<file path="src/rtl/glyph_scroller_if.sv">
// Character/ROM/matrix signal bundle for glyph_scroller.
// master = upstream + font ROM side, slave = the scroller itself.
interface glyph_scroller_if;
    logic [6:0]  char_in;
    logic        char_valid;
    logic        char_ready;
    logic [6:0]  rom_addr;
    logic [34:0] rom_data;
    logic [6:0]  row_sel;
    logic [4:0]  col_out;
    logic        busy;

    modport master (
        output char_in, char_valid, rom_data,
        input  char_ready, rom_addr, row_sel, col_out, busy
    );

    modport slave (
        input  char_in, char_valid, rom_data,
        output char_ready, rom_addr, row_sel, col_out, busy
    );
endinterface

</file>
<file path="src/rtl/glyph_scroller.sv">
// Latches 5x7 glyphs from the font ROM and scrolls them column by column through a
// row-multiplexed 5x7 frame. Optional macro GLYPH_GAP_EN adds one blank column per glyph.
//
// state  | meaning
// IDLE   | frame static, waiting for a held character
// SCROLL | shifting one glyph column into the frame per scroll tick
module glyph_scroller #(
    parameter int SCROLL_DIV = 1000000,
    parameter int ROW_DIV    = 1000
) (
    input logic            clk,
    input logic            rst,
    glyph_scroller_if.slave bus
);
    localparam int TW = (SCROLL_DIV > 1) ? $clog2(SCROLL_DIV) : 1;
    localparam int RW = (ROW_DIV > 1) ? $clog2(ROW_DIV) : 1;
`ifdef GLYPH_GAP_EN
    localparam logic [2:0] LAST_COL = 3'd5;
`else
    localparam logic [2:0] LAST_COL = 3'd4;
`endif

    typedef enum logic {IDLE, SCROLL} state_t;
    state_t state, state_nxt;

    logic              hold_valid;
    logic [6:0]        hold_code;
    logic [34:0]       glyph_reg;
    logic [2:0]        col_cnt;
    logic [6:0][4:0]   frame;
    logic [6:0]        new_col;
    logic [TW-1:0]     tick_cnt;
    logic [RW-1:0]     row_div_cnt;
    logic [2:0]        row_cnt;
    logic [6:0]        row_sel_q;
    logic [4:0]        col_q;
    logic              tick, last_tick, accept, load, shift, busy_c;

    assign bus.char_ready = !hold_valid;
    assign bus.rom_addr   = hold_code;
    assign bus.row_sel    = row_sel_q;
    assign bus.col_out    = col_q;
    assign bus.busy       = busy_c;

    assign accept    = bus.char_valid && !hold_valid;
    assign tick      = (tick_cnt == TW'(SCROLL_DIV - 1));
    assign last_tick = tick && (col_cnt == LAST_COL);

    always_ff @(posedge clk) begin
        if (rst) state <= IDLE;
        else     state <= state_nxt;
    end

    always_comb begin
        state_nxt = state;
        case (state)
            IDLE:    if (hold_valid) state_nxt = SCROLL;
            SCROLL:  if (last_tick && !hold_valid) state_nxt = IDLE;
            default: state_nxt = IDLE;
        endcase
    end

    // A held character is loaded on the same edge that shifts the last column, so glyphs abut.
    always_comb begin
        load   = 1'b0;
        shift  = 1'b0;
        busy_c = hold_valid;
        case (state)
            IDLE:    load = hold_valid;
            SCROLL: begin
                shift  = tick;
                load   = last_tick && hold_valid;
                busy_c = 1'b1;
            end
            default: ;
        endcase
    end

    // Column col_cnt of the glyph, one bit per row; the gap column stays blank.
    always_comb begin
        new_col = '0;
        for (int r = 0; r < 7; r++)
            for (int c = 0; c < 5; c++)
                if (col_cnt == 3'(c)) new_col[r] = glyph_reg[34 - (5 * r + c)];
    end

    always_ff @(posedge clk) begin
        if (rst) begin
            hold_valid <= 1'b0;
            hold_code  <= '0;
            glyph_reg  <= '0;
            col_cnt    <= '0;
            frame      <= '0;
        end else begin
            if (accept) begin
                hold_valid <= 1'b1;
                hold_code  <= bus.char_in;
            end else if (load) begin
                hold_valid <= 1'b0;
            end
            if (shift) begin
                for (int r = 0; r < 7; r++) frame[r] <= {new_col[r], frame[r][4:1]};
            end
            if (load) begin
                glyph_reg <= bus.rom_data;
                col_cnt   <= '0;
            end else if (shift) begin
                col_cnt <= col_cnt + 3'd1;
            end
        end
    end

    always_ff @(posedge clk) begin
        if (rst) begin
            tick_cnt    <= '0;
            row_div_cnt <= '0;
            row_cnt     <= '0;
            row_sel_q   <= 7'b0000001;
            col_q       <= '0;
        end else begin
            tick_cnt <= tick ? '0 : tick_cnt + TW'(1);
            if (row_div_cnt == RW'(ROW_DIV - 1)) begin
                row_div_cnt <= '0;
                row_cnt     <= (row_cnt == 3'd6) ? 3'd0 : row_cnt + 3'd1;
            end else begin
                row_div_cnt <= row_div_cnt + RW'(1);
            end
            row_sel_q <= 7'(1) << row_cnt;
            col_q     <= frame[row_cnt];
        end
    end
endmodule

</file>
<file path="src/flat_wrapper.sv">
// flat-port wrapper written by rule: the top's interface ports become plain ports
module glyph_scroller_flat 
#(
    parameter int SCROLL_DIV = 1000000,
    parameter int ROW_DIV    = 1000
)
  (clk, rst, bus_char_in, bus_char_valid, bus_rom_data, bus_char_ready, bus_rom_addr, bus_row_sel, bus_col_out, bus_busy);
  glyph_scroller_if bus_i ();
  input logic clk;
  input logic rst;
  input wire logic [$bits(bus_i.char_in)-1:0] bus_char_in;
  input wire logic [$bits(bus_i.char_valid)-1:0] bus_char_valid;
  input wire logic [$bits(bus_i.rom_data)-1:0] bus_rom_data;
  output wire logic [$bits(bus_i.char_ready)-1:0] bus_char_ready;
  output wire logic [$bits(bus_i.rom_addr)-1:0] bus_rom_addr;
  output wire logic [$bits(bus_i.row_sel)-1:0] bus_row_sel;
  output wire logic [$bits(bus_i.col_out)-1:0] bus_col_out;
  output wire logic [$bits(bus_i.busy)-1:0] bus_busy;
  assign bus_i.char_in = bus_char_in;
  assign bus_i.char_valid = bus_char_valid;
  assign bus_i.rom_data = bus_rom_data;
  assign bus_char_ready = bus_i.char_ready;
  assign bus_rom_addr = bus_i.rom_addr;
  assign bus_row_sel = bus_i.row_sel;
  assign bus_col_out = bus_i.col_out;
  assign bus_busy = bus_i.busy;
  glyph_scroller #(.SCROLL_DIV(SCROLL_DIV), .ROW_DIV(ROW_DIV)) u_core (.clk(clk), .rst(rst), .bus(bus_i));
endmodule
</file>
<file path="config.mk">
export PLATFORM = ihp-sg13g2
export DESIGN_NAME = glyph_scroller_flat
export DESIGN_NICKNAME = d
export VERILOG_FILES = /design/src/rtl/glyph_scroller_if.sv /design/src/rtl/glyph_scroller.sv /design/src/flat_wrapper.sv
export SDC_FILE = /design/constraint.sdc
export NUM_CORES = 1
export LEC_CHECK = 0
export ABC_AREA = 1
export BUFFER_PORTS_ARGS = -buffer_cell sg13g2_buf_2
export CORE_MARGIN = 35
export CORE_UTILIZATION = 25
export DETAILED_ROUTE_END_ITERATION = 8
export PLACE_DENSITY = 0.39
export SYNTH_ARGS = -nofsm -noshare
export SYNTH_HDL_FRONTEND = slang
export SYNTH_SLANG_ARGS = --single-unit
</file>
<file path="constraint.sdc">
create_clock -name clk -period 1.5 [get_ports clk]
set_clock_uncertainty 0.05 [all_clocks]
set_input_delay 0.225 -clock clk [delete_from_list [all_inputs] [get_ports clk]]
set_output_delay 0.225 -clock clk [all_outputs]
set_load 0.05 [all_outputs]
</file>
-- Yosys cells after proc, flatten, opt, wreduce, memory -nomap -nowiden
Index checks and enable logic that the tools add are counted.
- register bits: 127
- output and inout bits: 21
- logic and storage cells: 87
- add/subtract/negate cells: 4
- $lt $le $gt $ge: 1
- eq/ne operators: 7
- shift-type cells: 1
- mux-type cells: 46
- bitwise operators: 1
- reductions and logical operators: 10
- operators by type and width (cell ; number):
    $mux W1 ; 41
    $add A20 B1 Y20 const B ; 1
    $eq A20 B20 Y1 const B ; 1
    $bmux W5 S3 ; 1
    $add A10 B1 Y10 const B ; 1
    $eq A10 B10 Y1 const B ; 1
    $shl A1 B3 Y7 const A ; 1
    $add A3 B1 Y3 const B ; 2
    $eq A3 B2 Y1 const B ; 2
    $eq A3 B3 Y1 const B ; 2
    $reduce_or A2 Y1 ; 3
    $mux W5 ; 1
    $logic_and A1 B1 Y1 ; 4
    $lt A3 B4 Y1 const B ; 1
    $pmux W1 S2 ; 2
    $eq A3 B1 Y1 const B ; 1
    $logic_not A3 Y1 ; 1
    $mux W3 ; 1
    $reduce_bool A2 Y1 ; 1
    $logic_not A1 Y1 ; 1
    $not A1 Y1 ; 1

-- Longest topological paths before layout
Gate-level depths: netlist of the first run.
- word-level depth: 6
- gate-level depth with buffers: 12

-- Worst setup path before layout of the first run
No wires, ideal clock.
- kind: register to register
- start: register u_core.tick_cnt[0]
- end: register u_core.tick_cnt[19]
- setup time: 0.119 ns
- data arrival time: 1.429 ns
- slack: -0.099 ns
- cell stages (with the launch flop): 12
- buffers on the path: 0
- period minus slack after synthesis: 1.599 ns
- cells stage by stage: dfrbpq_1 > nand2_2 > nor3_2 > nand4_1 > nor3_2 > nand3_1 > nor3_2 > nand3_1 > nor3_2 > nand2_2 > nand2b_2 > nor2b_2
- cells in the longest elaborated chain, start to end: 2
- RTL lines (item ; line ; RTL):
    from (decl) ; glyph_scroller.sv:32 ; logic [TW-1:0] tick_cnt;
    from (signal assigned) ; glyph_scroller.sv:121 ; tick_cnt <= tick ? '0 : tick_cnt + TW'(1);
    parallel branches: the longest is 2 deep, another holds $add A20 B1 Y20 ; - ;
Several ways; the timed one is not identified.
A chain may end at the register's enable or synchronous reset.

-- Worst setup path after layout of the first run
- start: register u_core.tick_cnt[2]
- end: register u_core.tick_cnt[19]
Same word-level chain as after synthesis.

==> impl_metrics.toml, run 1 <==
[routing]
dr.pass1.iters = 4
finalWirelength_mm = 21.47
drt_iter0_drc = 185
vias_per_cell = 5.056
avgRoutedWirePerCell_um = 21.89
vias = 4960
post-route-drc-count = 0
ant_nets = 0

[outcome]
outcome = "finished with violations"
violations = "max-fanout violations, negative setup slack"

[worst_setup_path]
slowest_delay_ps = 170
path_max_fanout = 4
path_cells = "inv_1 -> nor3_2 -> nand4_1 -> nor3_2 -> nand3_1 -> nor3_2 -> nand3_1 -> buf_1 -> nor3_2 -> nand2_2 -> nand2b_2 -> nor2b_2"
rrSetupSlack_ps = -60
crit_top_cell = "nor3_2"
cp.required_ps = 1700
startpoint_type = "register"
crit_arrival_ps = 1750
critPathCaptureType = "register"
crit_slowest_cell = "dfrbpq_1"
crit_type = "register to register"

[floorplanning]
die_h_um = 273.4
coreArea_sq_mm = 0.04068
dieArea_sq_mm = 0.07475
io_pins = 66
start_util_pct = 25.43
nWellTaps = 0
fp-row-count = 53
die_w_um = 273.4

[synth]
synth-seq-area-share_pct = 60.15
ys.flop_type = "dfrbpq_1"
netlist_instances = 626
syn_area_per_cell_sq_um = 16.52
synth-seq-cells = 127
yosys_warnings = 1
synth_area_sq_mm = 0.01034
synth_cell_type_count = 27

[placement]
dp_slack_ps = -76.43
io_buffers = 65
place_inst = 879
place_area_sq_mm = 0.01255
globalplace.congestion = 0.5154
dp_hpwl_mm = 16.09

[global_route]
antenna_found_initial = 0
grt_pass1_vias = 5311
grt_pass1_wl_mm = 33.59
grtUsageTotal_pct = 3.900
grt_overflow = 0
grt_max_degree = 17

[power]
irDropWorstVdd_mv = 6.852
power_density_mw_per_mm2 = 626.5
p_leak_nw = 1675
fin_total_pwr_mw = 9.673

[cells_and_area]
diodes = 0
fillCellCount = 2614
final_cell_count_no_fill = 981
final_cell_area_sq_mm = 0.01544
nNetsFinal = 1026
drive_gt1_share_pct = 20.29
post-route-util_pct = 37.95
area_growth_pct = 49.25

[job]
maxCapViolCount = 0

[timing]
fmax_mhz = 642.5
setup_tns_ps = -296.1
fin_crit_sh_pct = 103.8
worstMarginPinSlew_ps = 267.4
hold_viol_final = 0
hold_ws_ps = 25.32
setup_slack_ps = -56.44
slew_headroom_pct = 89.34
final.min_clock_period_ps = 1556
setup_violations = 21
drv_fanout = 1
slew_viol_final = 0
rsz0062_at_grt = "yes"

[cts]
clock-sinks = 127
cts_root_buf = "buf_8"
clockBufferDepth = 3
cts_max_level = 5
cts_tree = "built"
clk_latency_ps = 370
cts_buffers = 49
path_clk_slew_ps = 20

[hold_path]
min_path_type = "primary input to register"
==> Yosys cell counts (all sizes together), types with 3 or more instances <==
cell / number / share of area [%]
nor3: 40 / 3.8
nand4: 6 / 0.63
buf: 35 / 2.5
o21ai: 81 / 7.1
a22oi: 22 / 2.3
nor2: 46 / 3.3
nand2: 35 / 2.5
inv: 106 / 5.6
nand3: 10 / 0.88
a221oi: 11 / 1.5
dfrbpq: 127 / 60
a21oi: 89 / 7.8
nor4: 3 / 0.32
nor2b: 5 / 0.47
==> metal layers <==
layer / routed length [um] / track usage [%] / share of wire (%) / up-vias
Metal4: 73 / 0 / 0.34 / 0
Metal2: 11400 / 9.045 / 53 / 2149
Metal5: 0 / 0 / 0 / -
Metal3: 10000 / 6.761 / 47 / 14
Metal1: - / - / - / 2797
==> cells by family after synthesis <==
group	share of synthesized area, %
buffers and inverters	8.087
other	0.07017
AOI/OAI and AO/OA	18.88
DFF	60.15
and+or+nand+nor	12.81
==> worst paths after layout <==
check	startpoint	endpoint	cells past startpoint
hold reg to reg	u_core.row_div_cnt[0]	u_core.row_div_cnt[0]	1
setup / recovery	u_core.tick_cnt[2]	u_core.tick_cnt[19]	12
hold / removal	bus_rom_data[28]	u_core.glyph_reg[28]	3
setup reg to reg	u_core.tick_cnt[2]	u_core.tick_cnt[19]	12
==> critical path, delay by kind of cell (launching register included) <==
kind | cells | cell delay, ps
buffers and inverters | 2 | 140
DFF | 1 | 170
and+or+nand+nor | 10 | 1060
==> layout make-up <==
class,instances,area [sq um],area share (%)
sequential,127,6225,40.32
multi-input combinational,357,3373,21.85
timing repair buffer,213,2816,18.24
clock buffer,50,1511,9.790
tie,127,921.7,5.970
inverter,106,586.1,3.796
clock inverter,1,5.443,0.03526
==> cell usage in the layout, fill, tap and decap left out, types with 11 or more instances in the layout <==
| cell | netlist | final |
|---|---|---|
| nor3_1 | 36 | 30 |
| o21ai_1 | 81 | 81 |
| nor2_1 | 45 | 42 |
| buf_8 | 0 | 51 |
| a221oi_1 | 11 | 11 |
| inv_1 | 106 | 104 |
| buf_1 | 32 | 66 |
| buf_2 | 3 | 83 |
| a22oi_1 | 22 | 22 |
| dfrbpq_1 | 127 | 125 |
| nand2_1 | 33 | 28 |
| a21oi_1 | 89 | 87 |
| buf_16 | 0 | 30 |
| tiehi | 1 | 127 |
| dlygate4sd3_1 | 0 | 29 |
==> what timing repair did <==
action,in CTS,in global routing
pin swaps,3,19
setup endpoints to repair,43,92
gates resized for setup,9,76
setup buffers,8,15
endpoints found under the hold margin,28,1
hold buffers,28,1
==> report_power, final <==
group,switching [mW],internal [mW]
registers,0.0371,4.73
logic,0.248,0.234
clock network,1.26,3.16
total,1.54,8.13
(Power assumes the default switching activity.)
==> run 2: changes to the inputs <==
- CORE_UTILIZATION: 25 -> 50
- GPL_ROUTABILITY_DRIVEN: not set -> 0
- PLACE_DENSITY: 0.39 -> 0.72
- SLEW_MARGIN: not set -> 30
==> impl_metrics.toml, run 2 (synthesis results as in run 1) <==
[cells_and_area]
fillCellCount = 907
drive_gt1_share_pct = 18.24
layout_commonest_cell = "tiehi"
area_growth_pct = 37.71
nNetsFinal = 988
final_cell_mix = "tiehi, dfrbpq_1, inv_1, a21oi_1, o21ai_1"
diodes = 0

[placement]
io_buffers = 65
dp_slack_ps = -43.00
dp_hpwl_mm = 15.26

[floorplanning]
die_h_um = 213.8
io_pins = 66
start_util_pct = 51.53
fp-row-count = 37
dieArea_sq_mm = 0.04572
nWellTaps = 0
die_w_um = 213.8
coreArea_sq_mm = 0.02007

[timing]
setup_violations = 5
fmax_mhz = 634.4
final.min_clock_period_ps = 1576
slew_viol_final = 0
slew_headroom_pct = 86.21
setup_slack_ps = -76.40
drv_fanout = 1
hold_ws_ps = 25.88
rsz0062_at_grt = "yes"
hold_viol_final = 0
worstMarginPinSlew_ps = 345.9
fin_crit_sh_pct = 105.1

[global_route]
grtUsageTotal_pct = 5.996
grt_pass1_vias = 5120
grt_max_degree = 17
grt_overflow = 0
antenna_found_initial = 0
grt_pass1_wl_mm = 32.48

[worst_setup_path]
path_max_fanout = 4
startpoint_type = "register"
crit_type = "register to register"
crit_arrival_ps = 1770
critPathCaptureType = "register"
cp.required_ps = 1690

[routing]
finalWirelength_mm = 20.47
dr.pass1.iters = 4
vias_per_cell = 5.333
vias = 5029
ant_nets = 0
post-route-drc-count = 0
drt_iter0_drc = 237
avgRoutedWirePerCell_um = 21.71

[cts]
clk_latency_ps = 360
cts_buffers = 49
cts_max_level = 5
path_clk_slew_ps = 20
clock-sinks = 127
cts_tree = "built"
clockBufferDepth = 3
cts_root_buf = "buf_8"

[power]
power_density_mw_per_mm2 = 669.6
p_leak_nw = 466.9
irDropWorstVdd_mv = 19.54
fin_total_pwr_mw = 9.538

[job]
maxCapViolCount = 0

[outcome]
outcome = "finished with violations"
violations = "max-fanout violations, negative setup slack"

[hold_path]
min_path_type = "primary input to register"
run 2: final timing paths:
| check | start | to | slack [ps] | cells past startpoint |
|---|---|---|---|---|
| max reg2reg | u_core.tick_cnt[3] | u_core.tick_cnt[19] | -80 | 12 |
| max | u_core.tick_cnt[3] | u_core.tick_cnt[19] | -80 | 12 |
| min reg2reg | u_core.row_div_cnt[0] | u_core.row_div_cnt[0] | 230 | 1 |
| min | bus_rom_data[5] | u_core.glyph_reg[5] | 30 | 3 |
run 2: worst max-delay path, cell delays in order (launching register included):
cell      delay (ps)
dfrbpq_1         180
inv_1             40
nor3_2           110
nand4_1          150
nor3_2           120
nand3_1          140
nor3_2           100
nand3_1          110
buf_4            110
nor3_2           120
nand2_2           80
nand2b_2          40
nor2b_2           90
run 2: repair_timing:
action	CTS	global route
resized for setup	6	25
setup buffers	3	5
pin swaps	2	6
gates cloned	0	0
hold endpoints to repair	8	0
hold buffers	8	0
setup endpoints to repair	60	86
run 2: power breakdown:
group          total, mW  internal [mW]  switching (mW)
registers           4.77           4.73          0.0404
logic              0.374          0.140           0.234
clock network       4.39           3.16            1.23
total               9.54           8.03            1.50
run 2: metrics by stage:
stage	setup TNS, ps	cell area, sq um	util [%]	std cells
global route	-4925	14240	70.97	943
global placement	0	12440	61.98	879
CTS	-42.57	14140	70.43	941
finish	-255.7	14240	70.97	943
detailed placement	-454.6	12440	61.98	879
floorplan	-218.3	11260	-	752
run 2: final cells by class:
class	instances	area (sq um)	share of cell area, %
clock buffers	50	1511	10.61
clock inverters	1	5.443	0.03821
inverters	106	587.9	4.127
multi-input cells	357	3351	23.53
flip-flops and latches	127	6225	43.70
tie cells	127	921.7	6.470
repair buffers	175	1642	11.53
run 2: per-layer routing:
layer	up-vias	wire, um	track usage [%]
Metal1	2718	-	-
Metal2	2221	11180	15.04
Metal3	88	8859	9.510
Metal4	2	433	0
Metal5	-	3	0
